**config.mk**
```make
export PLATFORM = ihp-sg13g2
export DESIGN_NAME = mem_port_arbiter
export DESIGN_NICKNAME = d
export VERILOG_FILES = /design/src/rtl/mem_port_arbiter.sv
export SDC_FILE = /design/constraint.sdc
export NUM_CORES = 1
export LEC_CHECK = 0
export BUFFER_PORTS_ARGS = -buffer_cell sg13g2_buf_4
export CAP_MARGIN = 30
export CORE_UTILIZATION = 45
export DETAILED_ROUTE_END_ITERATION = 10
export HOLD_SLACK_MARGIN = 0.15
export PLACE_DENSITY_LB_ADDON = 0.3
export SLEW_MARGIN = 20
export SYNTH_ARGS = -nofsm -noshare
export SYNTH_HDL_FRONTEND = slang
export SYNTH_SLANG_ARGS = --single-unit
```
**constraint.sdc**
```tcl
create_clock -name clk -period 1.3 [get_ports clk]
set_input_delay 0.065 -clock clk [delete_from_list [all_inputs] [get_ports clk]]
set_output_delay 0.065 -clock clk [all_outputs]
set_load 0.02 [all_outputs]
```
**src/rtl/mem_port_arbiter.sv**
```systemverilog
// -----------------------------------------------------------------------------
// mem_port_arbiter
//
// Purpose
//   Shares one single-port memory between an instruction-fetch port (read
//   only) and a data-memory port (read/write). One transaction is in flight
//   at a time. When both ports ask in the same idle cycle, the grant
//   alternates (round-robin) starting with the data port after reset.
//   Each completed transaction produces a one-cycle done pulse on the
//   owning port, and read data is latched into that port's rdata register.
//
// Optional feature
//   ARB_TIMEOUT_EN : when defined, a watchdog abandons a transaction whose
//                    mem_ack has not arrived after TIMEOUT busy cycles, and
//                    reports it with err alongside the done pulse. When
//                    undefined, err is tied low and the arbiter waits for
//                    mem_ack indefinitely.
//
// Parameters
//   ADDR_W   memory address width
//   DATA_W   memory data width
//   TIMEOUT  watchdog limit in cycles (only meaningful with ARB_TIMEOUT_EN)
//
// Ports
//   clk        in   clock, all state updates on the rising edge
//   rst        in   asynchronous active-low reset
//   if_req     in   instruction-fetch request
//   if_addr    in   instruction-fetch address
//   if_rdata   out  instruction-fetch read data (held until next IF read)
//   if_done    out  one-cycle completion pulse for the fetch port
//   dm_req     in   data-memory request
//   dm_we      in   data-memory write enable
//   dm_addr    in   data-memory address
//   dm_wdata   in   data-memory write data
//   dm_rdata   out  data-memory read data (held until next DM read)
//   dm_done    out  one-cycle completion pulse for the data port
//   mem_req    out  memory request, held until mem_ack
//   mem_we     out  memory write enable
//   mem_addr   out  memory address
//   mem_wdata  out  memory write data
//   mem_rdata  in   memory read data, valid with mem_ack
//   mem_ack    in   memory acknowledge
//   err        out  high with a done pulse when the transaction timed out
// -----------------------------------------------------------------------------
module mem_port_arbiter #(
  parameter int ADDR_W  = 32,
  parameter int DATA_W  = 32,
  parameter int TIMEOUT = 255
) (
  input  logic              clk,
  input  logic              rst,
  input  logic              if_req,
  input  logic [ADDR_W-1:0] if_addr,
  output logic [DATA_W-1:0] if_rdata,
  output logic              if_done,
  input  logic              dm_req,
  input  logic              dm_we,
  input  logic [ADDR_W-1:0] dm_addr,
  input  logic [DATA_W-1:0] dm_wdata,
  output logic [DATA_W-1:0] dm_rdata,
  output logic              dm_done,
  output logic              mem_req,
  output logic              mem_we,
  output logic [ADDR_W-1:0] mem_addr,
  output logic [DATA_W-1:0] mem_wdata,
  input  logic [DATA_W-1:0] mem_rdata,
  input  logic              mem_ack,
  output logic              err
);

  typedef enum logic [1:0] {
    IDLE    = 2'd0,
    BUSY_IF = 2'd1,
    BUSY_DM = 2'd2
  } state_t;

  // last_grant encoding
  localparam logic GRANT_IF = 1'b0;
  localparam logic GRANT_DM = 1'b1;

  state_t              state_q,     state_d;
  logic                mem_req_q,   mem_req_d;
  logic                mem_we_q,    mem_we_d;
  logic [ADDR_W-1:0]   mem_addr_q,  mem_addr_d;
  logic [DATA_W-1:0]   mem_wdata_q, mem_wdata_d;
  logic [DATA_W-1:0]   if_rdata_q,  if_rdata_d;
  logic [DATA_W-1:0]   dm_rdata_q,  dm_rdata_d;
  logic                if_done_q,   if_done_d;
  logic                dm_done_q,   dm_done_d;
  logic                last_grant_q, last_grant_d;

  logic if_valid;
  logic dm_valid;
  logic grant_if;
  logic grant_dm;
  logic busy;
  logic timeout_fire;

  // A request seen while its own done pulse is high belongs to the
  // transaction that just finished, so it must not be granted again.
  assign if_valid = if_req & ~if_done_q;
  assign dm_valid = dm_req & ~dm_done_q;
  assign busy     = (state_q != IDLE);

  // ---------------------------------------------------------------------------
  // Grant decision (only evaluated in IDLE)
  // ---------------------------------------------------------------------------
  always_comb begin
    grant_if = 1'b0;
    grant_dm = 1'b0;
    if (state_q == IDLE) begin
      if (if_valid && dm_valid) begin
        // Contention: favour whichever port did not win last time.
        if (last_grant_q == GRANT_IF) begin
          grant_dm = 1'b1;
        end else begin
          grant_if = 1'b1;
        end
      end else if (if_valid) begin
        grant_if = 1'b1;
      end else if (dm_valid) begin
        grant_dm = 1'b1;
      end
    end
  end

  // ---------------------------------------------------------------------------
  // Next-state and output logic
  // ---------------------------------------------------------------------------
  always_comb begin
    state_d      = state_q;
    mem_req_d    = mem_req_q;
    mem_we_d     = mem_we_q;
    mem_addr_d   = mem_addr_q;
    mem_wdata_d  = mem_wdata_q;
    if_rdata_d   = if_rdata_q;
    dm_rdata_d   = dm_rdata_q;
    if_done_d    = 1'b0;
    dm_done_d    = 1'b0;
    last_grant_d = last_grant_q;

    case (state_q)
      IDLE: begin
        // mem_ack arriving here is stale or spurious and is ignored.
        if (grant_if) begin
          state_d      = BUSY_IF;
          mem_req_d    = 1'b1;
          mem_we_d     = 1'b0;
          mem_addr_d   = if_addr;
          mem_wdata_d  = '0;
          last_grant_d = GRANT_IF;
        end else if (grant_dm) begin
          state_d      = BUSY_DM;
          mem_req_d    = 1'b1;
          mem_we_d     = dm_we;
          mem_addr_d   = dm_addr;
          mem_wdata_d  = dm_wdata;
          last_grant_d = GRANT_DM;
        end
      end

      BUSY_IF: begin
        // mem_ack is checked first so an ack on the timeout edge completes
        // the transaction normally.
        if (mem_ack) begin
          state_d    = IDLE;
          mem_req_d  = 1'b0;
          mem_we_d   = 1'b0;
          if_done_d  = 1'b1;
          if_rdata_d = mem_rdata;
        end else if (timeout_fire) begin
          state_d    = IDLE;
          mem_req_d  = 1'b0;
          mem_we_d   = 1'b0;
          if_done_d  = 1'b1;
          if_rdata_d = '0;
        end
      end

      BUSY_DM: begin
        if (mem_ack) begin
          state_d   = IDLE;
          mem_req_d = 1'b0;
          mem_we_d  = 1'b0;
          dm_done_d = 1'b1;
          // Writes leave the previously read value in place.
          if (!mem_we_q) begin
            dm_rdata_d = mem_rdata;
          end
        end else if (timeout_fire) begin
          state_d    = IDLE;
          mem_req_d  = 1'b0;
          mem_we_d   = 1'b0;
          dm_done_d  = 1'b1;
          dm_rdata_d = '0;
        end
      end

      default: begin
        state_d   = IDLE;
        mem_req_d = 1'b0;
        mem_we_d  = 1'b0;
      end
    endcase
  end

  // ---------------------------------------------------------------------------
  // State registers
  // ---------------------------------------------------------------------------
  always_ff @(posedge clk or negedge rst) begin
    if (!rst) begin
      state_q      <= IDLE;
      mem_req_q    <= 1'b0;
      mem_we_q     <= 1'b0;
      mem_addr_q   <= '0;
      mem_wdata_q  <= '0;
      if_rdata_q   <= '0;
      dm_rdata_q   <= '0;
      if_done_q    <= 1'b0;
      dm_done_q    <= 1'b0;
      // Pretending IF won last means the first contention goes to DM.
      last_grant_q <= GRANT_IF;
    end else begin
      state_q      <= state_d;
      mem_req_q    <= mem_req_d;
      mem_we_q     <= mem_we_d;
      mem_addr_q   <= mem_addr_d;
      mem_wdata_q  <= mem_wdata_d;
      if_rdata_q   <= if_rdata_d;
      dm_rdata_q   <= dm_rdata_d;
      if_done_q    <= if_done_d;
      dm_done_q    <= dm_done_d;
      last_grant_q <= last_grant_d;
    end
  end

  // ---------------------------------------------------------------------------
  // Optional watchdog
  // ---------------------------------------------------------------------------
`ifdef ARB_TIMEOUT_EN
  localparam int CNT_W = (TIMEOUT > 0) ? $clog2(TIMEOUT + 1) : 1;

  logic [CNT_W-1:0] wait_cnt_q, wait_cnt_d;
  logic             err_q,      err_d;

  // The counter has already reached TIMEOUT on earlier unacknowledged
  // cycles; this edge is the one that gives up.
  assign timeout_fire = busy && !mem_ack && (wait_cnt_q == CNT_W'(TIMEOUT));

  always_comb begin
    wait_cnt_d = wait_cnt_q;
    if (grant_if || grant_dm) begin
      wait_cnt_d = '0;
    end else if (busy && !mem_ack && !timeout_fire) begin
      wait_cnt_d = wait_cnt_q + 1'b1;
    end
  end

  always_comb begin
    err_d = timeout_fire;
  end

  always_ff @(posedge clk or negedge rst) begin
    if (!rst) begin
      wait_cnt_q <= '0;
      err_q      <= 1'b0;
    end else begin
      wait_cnt_q <= wait_cnt_d;
      err_q      <= err_d;
    end
  end

  assign err = err_q;
`else
  // Without the watchdog TIMEOUT has no effect.
  logic timeout_unused;
  assign timeout_unused = (TIMEOUT != 0);
  assign timeout_fire   = 1'b0;
  assign err            = 1'b0;
`endif

  // ---------------------------------------------------------------------------
  // Outputs
  // ---------------------------------------------------------------------------
  assign mem_req   = mem_req_q;
  assign mem_we    = mem_we_q;
  assign mem_addr  = mem_addr_q;
  assign mem_wdata = mem_wdata_q;
  assign if_rdata  = if_rdata_q;
  assign dm_rdata  = dm_rdata_q;
  assign if_done   = if_done_q;
  assign dm_done   = dm_done_q;

endmodule

```
* After elaboration in Yosys (flattened, before gate mapping)
Cells that the tools add are included.
** Word-level totals
- Register bits :: 135
- Bits of input ports :: 134
- Output and inout port bits :: 133
** Cells by class
- Equality and inequality tests :: 4
- Mux-type cells :: 31
- Bitwise logic cells :: 5
- Reduce and logical (&&, ||, !) cells :: 8
** Operator list (count)
- $mux 32 :: 7
- $mux 1 :: 18
- $mux 2 :: 3
- $reduce_and 2->1 :: 3
- $pmux 1 s2 :: 2
- $pmux 2 s2 :: 1
- $ne 3x3->1 const B :: 1
- $not 1->1 :: 3
- $reduce_and 3->1 :: 1
- $and 1x1->1 :: 2
- $eq 2x1->1 const B :: 1
- $eq 2x2->1 const B :: 1
- $logic_not 2->1 :: 1
- $ne 2x1->1 const B :: 1
- $reduce_bool 2->1 :: 1
- $reduce_or 2->1 :: 1
- $logic_and 1x1->1 :: 1

* Depth between registers and ports, before layout
Gate-level depths: netlist (run 1).
- Depth after elaboration :: 9
- Mapped depth :: 8
- Mapped depth without buffers :: 4

* Worst setup path after synthesis (run 1)
No wires, ideal clock.
- Path kind :: register -> register
- From :: register if_done_q, in the netlist if_done
- To :: register mem_wdata_q[10], in the netlist mem_wdata[10]
- Library setup time :: 126 ps
- Arrival :: 914 ps
- Data required time :: 1174 ps
- Path slack :: 259 ps
- Stages on the path, launching flop included :: 9
- Clock period less this slack :: 1041 ps
- Cells stage by stage :: dfrbpq_1 -> nand2b_1 -> buf_2 -> a21o_1 -> buf_2 -> a21o_1 -> buf_4 -> buf_8 -> o21ai_1
** Between the ends
- Longest elaborated chain between the ends :: 7
** Ends and longest elaborated chain
- start: declaration :: line 88 : logic if_done_q, if_done_d;
- start signal: assignment :: line 231 : if_done_q <= if_done_d;
- $not 1->1 * :: line 101 : assign if_valid = if_req & ~if_done_q;
- $and 1x1->1 * :: line 101
- $mux 1 or $logic_and 1x1->1 (tied branches) :: line 119, 112
- $mux 1 :: line 112 : if (if_valid && dm_valid) begin
- $mux 1 :: line 111 : if (state_q == IDLE) begin
- $reduce_bool 2->1 (no source line)
- $reduce_and 2->1 (no source line)
- end signal: assignment :: line 228 : mem_wdata_q <= mem_wdata_d;
- end: declaration :: line 85 : logic [DATA_W-1:0] mem_wdata_q, mem_wdata_d;
Every way passes the cells marked *; elsewhere a longest branch is shown, timed or not.
A chain may end at the register's enable or synchronous reset.

* Final worst setup path (run 1)
- From :: register state_q[1]
- To :: register mem_addr_q[27], in the netlist mem_addr[27]
** Between the ends
- Longest elaborated chain between the ends :: 4
** Ends and longest elaborated chain
- start: declaration :: line 81 : state_t state_q, state_d;
- start signal: assignment :: line 224 : state_q <= state_d;
- $logic_not 2->1 * :: line 111, 142
- $mux 1 :: line 111
- $reduce_bool 2->1 (no source line)
- $reduce_and 2->1 (no source line)
- end signal: assignment :: line 227 : mem_addr_q <= mem_addr_d;
- end: declaration :: line 84 : logic [ADDR_W-1:0] mem_addr_q, mem_addr_d;
Marks and branches as above.

==> metrics.log, run 1 <==
[metrics] run status: finished with violations
[metrics] violated checks: fanout limit
[metrics] Detailed Routing Iterations Pass 1: 5
[metrics] Final Hold Fails: 0
[metrics] number of nets in the final layout: 1,117
[metrics] site row count: 40
[metrics] floorplan die height: 188 µm
[metrics] Via Count: 5,927
[metrics] Root Buffer: sg13g2_buf_8
[metrics] final standard cell count with taps included and fillers excluded: 988
[metrics] delay of the slowest cell on the worst path: ~0.22 ns
[metrics] starting density of the core: 45.6%
[metrics] combined area of all synthesized cells: 10,500 µm²
[metrics] Sink Count: 135
[metrics] critical path startpoint category: flip-flop
[metrics] largest net degree at the start of global routing: 17
[metrics] number of placed instances with taps included: 800
[metrics] wire length reported by the detailed router: 32,500 µm
[metrics] antenna diode count: 0
[metrics] category of cells accounting for the largest share of critical-path delay: buffers and inverters
[metrics] Crit path buffers/inverters: 3
[metrics] minimum clock period: 1.27 ns
[metrics] weighted congestion at the end of routability-driven global placement: a little over 0.6
[metrics] PwrDens: 1190 nW/µm²
[metrics] arrival time worst endpoint: 1.47 ns
[metrics] share of synthesized area occupied by flip-flops and latches: 63.0%
[metrics] Max Fclk: 0.785 GHz
[metrics] main area contributors after synthesis: sg13g2_dfrbpq_1, sg13g2_mux2_1, sg13g2_a221oi_1, sg13g2_inv_1, sg13g2_nor4_1
[metrics] # Max-Cap Violations: 0
[metrics] max-slew violation total from the final report: 0
[metrics] series of cell instances along the critical path: or2_1 > a21o_1 > buf_2 > buf_1 > buf_1 > a221oi_1
[metrics] clock input transition at the sequential cells of the worst setup and hold paths: 0.03 ns
[metrics] clock latency on the worst-skew pair: 0.37 ns
[metrics] die area: 35,200 µm²
[metrics] CTS tree: built
[metrics] highest ir drop seen on vdd: 12.9 mV
[metrics] post-synthesis register bit count: 135
[metrics] per-instance average area after synthesis: 21.2 µm²
[metrics] leakage power total: 527 nW
[metrics] number of antenna violations at the first check in global routing: 0
[metrics] count of unique library cells instantiated by Yosys: 22
[metrics] Crit Path Max Fanout: 8
[metrics] average wire per cell in the routed design: 32.9 µm
[metrics] first-pass GRT wire length: 48,800 µm
[metrics] category of the worst setup path capture point: flip-flop
[metrics] post-detailed-route DRC marker count: 0
[metrics] most area-hungry cell type in the Yosys netlist: sg13g2_dfrbpq_1
[metrics] required time worst endpoint: 1.49 ns
[metrics] Routed Antenna Nets: 0
[metrics] ratio of routed vias to standard cells: ~6
[metrics] slew at the pin closest to its max-slew limit: around 0.27 ns
[metrics] ratio of final minimum period to clock period: 98.0%
[metrics] type of the worst min-delay path: in2reg
[metrics] Critical Setup Path Class: reg2reg
[metrics] TritonCTS buffer count: 49
[metrics] count of port buffers added during placement: 265
[metrics] clk_skew: 0.00880 ns
[metrics] Layout Utilization: 79.6%
[metrics] number of global-route vias before repair: between 6,000 and 7,000
[metrics] overall track demand over capacity in global routing: 12.3%
[metrics] max-fanout violation count: 1
[metrics] overall overflow remaining after global route: 0
[metrics] fraction of final layout cells with drive strength greater than 1: 34.8%
[metrics] filler instances: ~760
[metrics] count of warnings emitted by yosys: 1
[metrics] number of buffers between clock root and the deepest sink: 3
[metrics] count of pins on the block boundary: 267
[metrics] setup repair after global routing missed its margin: yes
[metrics] Die W: 188 µm
[metrics] syn_nets: 628
[metrics] Max-slew headroom: 89.2%
[metrics] detailed placer's ending HPWL: about 22,000 µm
[metrics] number of setup violations in the final report: 0
[metrics] H-tree Lvls: 5
[metrics] total core area: roughly 23,000 µm²
[metrics] count of mapped cells out of synthesis: 494
[metrics] cell with the most instances on the worst path: sg13g2_buf_1
[metrics] Initial DRC Count: 533
[metrics] area share of the leading cell type in the synthesized netlist: 63.0%
[metrics] Critical-path top delay cell: sg13g2_a221oi_1
[metrics] Taps Inserted: 0
[metrics] area added between synthesis and finish: 74.4%
[power by group]
| part | switching, W | internal (W) | total (W) |
|---|---|---|---|
| clock | 0.00154 | 0.00366 | 0.00520 |
| sequential | 0.000852 | 0.00845 | 0.00931 |
| combinational | 0.00357 | 0.00369 | 0.00726 |
| total | 0.00596 | 0.0158 | 0.0218 |
[final cells by class]
class                      instances  area [µm²]  share of cell area [%]
clock buffer                      49        1500                    8.22
tie                                1        7.26                  0.0396
clock inverter                     7        38.1                   0.208
multi-input combinational        248        3030                    16.6
inverter                          68         370                    2.02
timing repair buffer             480        6740                    36.8
sequential                       135        6610                    36.1
[routing by layer]
layer   vias to the layer above  wire length, µm  track usage, %
Metal5                        -              102           0.128
Metal4                        8             2210            1.60
Metal3                      271            12600            16.3
Metal2                     2835            17700            33.4
Metal1                     2813                -               -
[Yosys cell counts]
master           number
sg13g2_buf_1          9
sg13g2_tielo          1
sg13g2_a21o_1         4
sg13g2_inv_1         68
sg13g2_or2_1          2
sg13g2_mux2_1        64
sg13g2_nand2_1       32
sg13g2_nor2_1         3
sg13g2_nor3_2         1
sg13g2_nand3_1        1
sg13g2_a221oi_1      32
sg13g2_buf_2         22
sg13g2_buf_8          6
sg13g2_o21ai_1       37
sg13g2_nor3_1        32
sg13g2_nor2_2         1
sg13g2_nor4_1        32
sg13g2_nand2b_1       5
sg13g2_and2_1         1
sg13g2_nand2_2        1
sg13g2_dfrbpq_1     135
sg13g2_buf_4          5
[metrics by stage]
stage               hold slack [ns]  TNS (ns)  total power, W  area, µm²  setup WS [ns]
floorplan                     0.146         0          0.0126      10500          0.259
global placement              0.241         0          0.0159      14600          0.156
detailed placement            0.243         0          0.0161      14600         0.0607
CTS                           0.162         0          0.0216      18300         0.0676
global route                  0.211   -0.0332          0.0226      18300        -0.0332
finish                        0.183         0          0.0218      18300         0.0261
[final timing paths]
| path | startpoint | to | slack (ns) | cells after the start |
|---|---|---|---|---|
| hold reg to reg | mem_wdata[12] | mem_wdata[12] | 0.28 | 2 |
| hold / removal | dm_req | mem_addr[1] | 0.18 | 5 |
| max in group asynchronous | rst | mem_wdata[0] | 0.46 | 4 |
| min in group asynchronous | rst | mem_addr[6] | 0.41 | 3 |
| setup / recovery | state_q[1] | mem_addr[27] | 0.03 | 6 |
| setup reg to reg | state_q[1] | mem_addr[27] | 0.03 | 6 |
[kinds of logic after synthesis]
family	share of synthesized area, %
compound gates	8.11
mux	11.1
other cells	0.0692
simple gates	9.65
flops	63.0
buf+inv	8.09
[cells in the final DEF, fill, tap and decap left out, types with 2 or more instances in the layout]
cell type and count:
sg13g2_nand2b_1 4, sg13g2_buf_16 16, sg13g2_mux2_1 64, sg13g2_nand2_1 32, sg13g2_buf_2 19, sg13g2_nor3_1 32
sg13g2_nor4_1 32, sg13g2_buf_4 266, sg13g2_inv_1 75, sg13g2_a221oi_1 32, sg13g2_or2_1 2, sg13g2_nor2_1 3
sg13g2_buf_8 39, sg13g2_buf_1 57, sg13g2_dlygate4sd3_1 132, sg13g2_dfrbpq_1 135, sg13g2_o21ai_1 37, sg13g2_a21o_1 4
[tightest hold or removal path, stage by stage]
cell             delay (ns)
sg13g2_buf_4           0.06
sg13g2_nand2b_1        0.08
sg13g2_nor2_2          0.11
sg13g2_nor4_1          0.13
sg13g2_a221oi_1        0.07
[flip-flops by register name, indices dropped and copies added, names as in the netlist]
name,flops
dm_done,1
dm_rdata,32
if_done,1
if_rdata,32
last_grant_q,1
mem_addr,32
mem_req,1
mem_wdata,32
mem_we,1
state_q,2
[what timing repair did]
item	CTS	global route
setup buffers	0	0
resized for setup	0	6
hold endpoints to repair	164	0
setup endpoints to repair	0	23
hold buffers	132	0
(Power assumes the default switching activity.)
==> inputs of run 2 (changes only) <==
Settings changed: BUFFER_PORTS_ARGS -buffer_cell sg13g2_buf_4 to -buffer_cell sg13g2_buf_2, SLEW_MARGIN 20 to 10.
==> run 2 against run 1 <==
- the flow still finishes with violations (fanout limit)
- via count grew 0.59%
- final cell count grew 1.1%
- sequential power shrank 1%
- power shrank 4.7%
- clock power is essentially flat
- utilization shrank 6.0 points
- critical path depth is the same
- combinational power shrank 12%
- global-route usage shrank 0.68 points
- fmax grew 5.2%
- register-to-register slack gained 0.06 ns
- flip-flop and latch count is the same
- critical path type unchanged
- highest routed layer unchanged
==> metrics.log, run 2 (synthesis gave the netlist of run 1 again) <==
[metrics] run status: finished with violations
[metrics] violated checks: fanout limit
[metrics] leakage power total: 574 nW (+9.0%)
[metrics] number of nets in the final layout: 1,128 (+0.98%)
[metrics] setup repair after global routing missed its margin: no
[metrics] Layout Utilization: 73.6% (-6.0 points)
[metrics] most common cell after layout, fill and taps aside: sg13g2_buf_2
[metrics] critical path startpoint category: flip-flop
[metrics] register-to-register path setup slack: 0.09 ns (+0.06 ns)
[metrics] Crit Path Max Fanout: 8 (unchanged)
[metrics] end point of the worst hold path: mem_wdata[5]
[metrics] Detailed Routing Iterations Pass 1: 4 (-1)
[metrics] category of the worst setup path capture point: flip-flop
[metrics] count of pins on the block boundary: 267 (unchanged)
[metrics] ratio of routed vias to standard cells: 5.97 (-0.52%)
[metrics] Root Buffer: sg13g2_buf_8
[metrics] overall track demand over capacity in global routing: 11.6% (-0.68 points)
[metrics] max-slew violation total from the final report: 0 (unchanged)
[metrics] routed wl Metal3: 12,300 µm (-2.2%)
[metrics] # Max-Cap Violations: 0 (unchanged)
[metrics] ratio of final minimum period to clock period: 93.2% (-4.8 points)
[metrics] CTS tree: built
[metrics] Critical Setup Path Class: reg2reg
[metrics] smallest setup slack after layout: 0.0886 ns (+0.0626 ns)
[metrics] die area: 35,200 µm² (unchanged)
[metrics] worst setup slack before clock tree synthesis: -0.0466 ns (-0.107 ns)
[metrics] commonest cells after routing, fill and taps aside: sg13g2_buf_2, sg13g2_dfrbpq_1, sg13g2_dlygate4sd3_1, sg13g2_inv_1, sg13g2_buf_1
[metrics] Routed Antenna Nets: 0 (unchanged)
[metrics] max-fanout violation count: 1 (unchanged)
[metrics] total core area: 23,000 µm² (unchanged)
[metrics] Via Count: 5,962 (+0.59%)
[metrics] count of port buffers added during placement: 265 (unchanged)
[metrics] minimum clock period: 1.21 ns (-0.0626 ns)
[metrics] weighted congestion at the end of routability-driven global placement: 0.617 (+1.4%)
[metrics] post-detailed-route DRC marker count: 0 (unchanged)
[metrics] detailed placer's ending HPWL: 20,900 µm (-4.2%)
[metrics] clk_skew: 0.00902 ns (+0.000221 ns)
[metrics] Hold WS: 0.256 ns (+0.0730 ns)
[metrics] arrival time worst endpoint: 1.44 ns (-0.03 ns)
[metrics] clock input transition at the sequential cells of the worst setup and hold paths: 0.03 ns (about the same)
[metrics] worst-case reg-to-reg path depth: 6 (unchanged)
[metrics] hold depth: 4 (-1)
[metrics] final total power: 0.0207 W (-4.7%)
[metrics] Initial DRC Count: 505 (-5.3%)
[metrics] Die W: 188 µm (unchanged)
[metrics] largest net degree at the start of global routing: 17 (unchanged)
[metrics] slew at the pin closest to its max-slew limit: 0.248 ns (-0.0224 ns)
[metrics] routed length on Metal2: 17,100 µm (-2.9%)
[metrics] Final Hold Fails: 0 (unchanged)
[metrics] average wire per cell in the routed design: 31.4 µm (-4.5%)
[metrics] site row count: 40 (unchanged)
[metrics] H-tree Lvls: 5 (unchanged)
[metrics] Sink Count: 135 (unchanged)
[metrics] number of antenna violations at the first check in global routing: 0 (unchanged)
[metrics] number of buffers between clock root and the deepest sink: 3 (unchanged)
[metrics] starting density of the core: 45.6% (unchanged)
[metrics] number of setup violations in the final report: 0 (unchanged)
[metrics] overall overflow remaining after global route: 0 (unchanged)
[metrics] wire length reported by the detailed router: 31,400 µm (-3.4%)
[metrics] reg-to-reg critical path startpoint: state_q[1]
[metrics] required time worst endpoint: 1.53 ns (+0.04 ns)
[metrics] clock latency on the worst-skew pair: 0.37 ns (about the same)
[metrics] Metal4 layer wire length in the routed design: 1980 µm (-11%)
[metrics] Max-slew headroom: 90.1% (+0.89 points)
[metrics] PwrDens: 1220 nW/µm² (+3.0%)
[metrics] number of global-route vias before repair: 6,145 (-1.3%)
[metrics] end of the worst register-to-register path: mem_addr[30]
[metrics] hold path start: dm_wdata[5]
[metrics] first-pass GRT wire length: 46,800 µm (-4.0%)
[metrics] TritonCTS buffer count: 49 (unchanged)
[metrics] area added between synthesis and finish: 61.4%
[metrics] Max Fclk: 0.826 GHz (+5.2%)
[metrics] fraction of final layout cells with drive strength greater than 1: 34.6% (-0.18 points)
[metrics] antenna diode count: 0 (unchanged)
[metrics] highest ir drop seen on vdd: 11.5 mV (-11%)
[metrics] Taps Inserted: 0 (unchanged)
[metrics] type of the worst min-delay path: in2reg
[metrics] floorplan die height: 188 µm (unchanged)
run 2: cell types whose count changed in the layout (fill, tap and decap cells not counted), sizes merged:
cell	previous run	this run
buf	397	407
dlygate4sd3	132	133
run 2: worst max-delay path, stage by stage, from the launching register on:
cell	delay (ns)
sg13g2_dfrbpq_2	0.20
sg13g2_or2_2	0.15
sg13g2_buf_1	0.11
sg13g2_buf_1	0.15
sg13g2_buf_1	0.17
sg13g2_nor4_1	0.21
sg13g2_a221oi_1	0.08
run 2: stage by stage:
step | TNS (ns) | instance area, µm² | instances
finish | 0 | 16900 | 999
global route | 0 | 16900 | 999
CTS | 0 | 16900 | 998
detailed placement | -0.570 | 13200 | 809
global placement | 0 | 13200 | 807
floorplan | 0 | 10500 | 494
run 2: cell type report:
cell class	instances	area, µm²
timing repair buffer	491	5370
sequential	135	6620
tie	1	7.26
multi-input combinational	248	3030
clock buffer	49	1500
inverter	68	370
clock inverter	7	38.1
fill	860	6070
run 2: layer usage:
metal	track usage (%)	vias up	share of wire (%)
Metal5	0	-	0.0064
Metal4	1.01	2	6.3
Metal3	15.7	286	39
Metal2	31.9	2836	55
Metal1	-	2838	-
run 2: worst max path at each step:
stage / depth (start not counted) / to / from / slack (ns)
final: 6 / mem_addr[30] / state_q[1] / 0.09
after global routing: 6 / mem_addr[25] / state_q[1] / 0.006
after CTS: 8 / mem_wdata[14] / state_q[1] / 0.05
after detailed placement: 8 / mem_wdata[1] / state_q[1] / -0.05
after global placement: 7 / mem_wdata[0] / state_q[1] / 0.18
after floorplan: 8 / mem_wdata[10] / if_done / 0.26
run 2: power breakdown:
| part | total [W] | switching [W] | internal [W] |
|---|---|---|---|
| sequential | 0.00921 | 0.000758 | 0.00845 |
| combinational | 0.00636 | 0.00353 | 0.00283 |
| clock | 0.00517 | 0.00151 | 0.00366 |
| total | 0.0207 | 0.00580 | 0.0149 |
run 2: what timing repair did:
item / CTS / global route
gates resized for setup: 4 / 8
hold endpoints to repair: 146 / 0
hold buffers: 133 / 0
setup buffers: 0 / 1
pin swaps: 0 / 2
endpoints found under the setup margin: 24 / 33
==> inputs of run 3 (changes only) <==
Settings changed: ABC_AREA set to 0, BUFFER_PORTS_ARGS -buffer_cell sg13g2_buf_2 to unset, DONT_BUFFER_PORTS set to 1.
==> run 3 against run 2 <==
- the run ends with hold timing, fanout limit unresolved
- non-clock buffer count fell by 294
- count of clock-buffer cells in the layout did not move
- global-route usage fell by 1.8 points
- power fell by 7.4%
- hold slack got worse by 0.44 ns
- flip-flop and latch count did not move
- routed wire length fell by 12%
- critical path depth fell by 1
- clock power barely moved
- critical path type unchanged
- critical endpoint is now mem_addr[13]
==> metrics.log, run 3 (synthesis gave the netlist of run 1 again) <==
[metrics] final instance area: 14,300 µm² (-16%)
[metrics] PwrDens: 1340 nW/µm² (+9.8%)
[metrics] Via Count: 4,914 (-18%)
[metrics] ratio of routed vias to standard cells: 6.97 (+17%)
[metrics] Routed Antenna Nets: 0 (unchanged)
[metrics] Critical Setup Path Class: reg2reg
[metrics] max-slew violation total from the final report: 0 (unchanged)
[metrics] ratio of final minimum period to clock period: 95.0% (+1.8 points)
[metrics] count of pins on the block boundary: 267 (unchanged)
[metrics] required time worst endpoint: 1.52 ns (about the same)
[metrics] final total power: 0.0192 W (-7.4%)
[metrics] Metal4 layer wire length in the routed design: 1540 µm (-22%)
[metrics] count of port buffers added during placement: 0 (-100%)
[metrics] weighted congestion at the end of routability-driven global placement: 0.608 (-1.4%)
[metrics] total core area: 23,000 µm² (unchanged)
[metrics] clk_skew: 0.00889 ns (-0.000131 ns)
[metrics] Die W: 188 µm (unchanged)
[metrics] average wire per cell in the routed design: 39.0 µm (+24%)
[metrics] Root Buffer: sg13g2_buf_8
[metrics] category of the worst setup path capture point: flip-flop
[metrics] Detailed Routing Iterations Pass 1: 5 (+1)
[metrics] # Max-Cap Violations: 0 (unchanged)
[metrics] clock input transition at the sequential cells of the worst setup and hold paths: 0.03 ns (about the same)
[metrics] overall track demand over capacity in global routing: 9.87% (-1.8 points)
[metrics] delay of the slowest cell on the worst path: 0.21 ns (about the same)
[metrics] Crit Path Max Fanout: 8 (unchanged)
[metrics] overall overflow remaining after global route: 0 (unchanged)
[metrics] Layout Utilization: 62.1% (-11 points)
[metrics] Hold WS: -0.189 ns (-0.445 ns)
[metrics] Max Fclk: 0.810 GHz (-1.9%)
[metrics] number of global-route vias before repair: 4,808 (-22%)
[metrics] cell with the most instances on the worst path: sg13g2_buf_1
[metrics] number of buffers between clock root and the deepest sink: 3 (unchanged)
[metrics] leakage power total: 695 nW (+21%)
[metrics] Max-slew headroom: 87.6% (-2.5 points)
[metrics] starting density of the core: 45.6% (unchanged)
[metrics] Final Hold Fails: 135 (+135)
[metrics] site row count: 40 (unchanged)
[metrics] max-fanout violation count: 1 (unchanged)
[metrics] violated checks: hold timing, fanout limit
[metrics] series of cell instances along the critical path: or2_1 > a21o_2 > buf_1 > buf_1 > a221oi_1
[metrics] instance area after placement: 10,500 µm² (-20%)
[metrics] run status: finished with violations
[metrics] floorplan die height: 188 µm (unchanged)
[metrics] minimum clock period: 1.24 ns (+0.0238 ns)
[metrics] Critical-path top delay cell: sg13g2_a221oi_1
[metrics] TritonCTS buffer count: 49 (unchanged)
[metrics] type of the worst min-delay path: in2async
[metrics] critical path startpoint category: flip-flop
[metrics] detailed placer's ending HPWL: 17,700 µm (-15%)
[metrics] Initial DRC Count: 459 (-9.1%)
[metrics] largest net degree at the start of global routing: 136 (+119)
[metrics] routed length on Metal2: 14,500 µm (-15%)
[metrics] clock latency on the worst-skew pair: 0.37 ns (about the same)
[metrics] CTS tree: built
[metrics] number of antenna violations at the first check in global routing: 0 (unchanged)
[metrics] area added between synthesis and finish: 36.2%
[metrics] post-detailed-route DRC marker count: 0 (unchanged)
[metrics] Sink Count: 135 (unchanged)
[metrics] arrival time worst endpoint: 1.45 ns (about the same)
[metrics] H-tree Lvls: 5 (unchanged)
[metrics] slew at the pin closest to its max-slew limit: 0.310 ns (+0.0623 ns)
[metrics] number of setup violations in the final report: 0 (unchanged)
[metrics] highest ir drop seen on vdd: 11.6 mV (+1.0%)
[metrics] worst setup slack before clock tree synthesis: 0.0105 ns (+0.0571 ns)
[metrics] fraction of final layout cells with drive strength greater than 1: 9.65% (-25 points)
[metrics] wire length reported by the detailed router: 27,500 µm (-12%)
[metrics] routed wl Metal3: 11,400 µm (-7.1%)
[metrics] smallest setup slack after layout: 0.0648 ns (-0.0238 ns)
[metrics] most common cell after layout, fill and taps aside: sg13g2_dfrbpq_1
[metrics] number of nets in the final layout: 834 (-26%)
[metrics] commonest cells after routing, fill and taps aside: sg13g2_dfrbpq_1, sg13g2_dlygate4sd3_1, sg13g2_inv_1, sg13g2_mux2_1, sg13g2_buf_1
[metrics] die area: 35,200 µm² (unchanged)
[metrics] antenna diode count: 0 (unchanged)
[metrics] Taps Inserted: 0 (unchanged)
[metrics] first-pass GRT wire length: 38,800 µm (-17%)
==> run 3: cell types whose count changed in the layout (fill, tap and decap cells not counted), sizes merged <==
cell,delta
dlygate4sd3,+1
buf,-295
==> run 3: final cells by class <==
type | instances | area, µm²
timing repair buffer | 197 | 2710
tie | 1 | 7.26
clock inverter | 7 | 38.1
inverter | 68 | 370
fill | 1017 | 8710
sequential | 135 | 6610
clock buffer | 49 | 1500
multi-input combinational | 248 | 3050
==> run 3: metrics by stage <==
| step | std cells | TNS (ns) |
|---|---|---|
| 2_1_floorplan | 494 | 0 |
| 3_3_place_gp | 515 | 0 |
| 3_5_place_dp | 515 | 0 |
| 4_1_cts | 686 | 0 |
| 5_1_grt | 705 | -0.0458 |
| 6_report | 705 | 0 |
==> run 3: worst paths after layout <==
check | start | slack, ns | end | cells after the start
min in group clk | dm_wdata[7] | 0.19 | mem_wdata[7] | 3
max reg2reg | state_q[0] | 0.06 | mem_addr[13] | 5
max | state_q[0] | 0.06 | mem_addr[13] | 5
min reg2reg | last_grant_q | 0.33 | last_grant_q | 2
max in group asynchronous | rst | 1.31 | if_rdata[6] | 0
min | rst | -0.19 | mem_wdata[5] | 0
==> run 3: power by group <==
part,internal (W),switching [W]
clock,0.00366,0.00154
combinational,0.00170,0.00168
sequential,0.00847,0.00216
total,0.0138,0.00538
==> run 3: timing repair <==
| item | in CTS | in global routing |
|---|---|---|
| endpoints found under the hold margin | 269 | 117 |
| setup endpoints to repair | 0 | 36 |
| hold buffers | 115 | 19 |
| setup buffers | 0 | 0 |
| gates resized for setup | 0 | 8 |
==> run 3: layer usage <==
layer / vias up / track usage (%) / part of all wire [%]
Metal2: 2419 / 25.7 / 53
Metal4: 8 / 0.416 / 5.6
Metal5: - / 0 / 0.17
Metal3: 238 / 14.7 / 41
Metal1: 2249 / - / -
==> run 3: critical path, delay by kind of cell (launching register included) <==
family | cells | cell delay [ns]
AO/OA/AOI/OAI | 2 | 0.39
buffers and inverters | 2 | 0.35
flip-flops | 1 | 0.19
AND/OR/NAND/NOR | 1 | 0.15
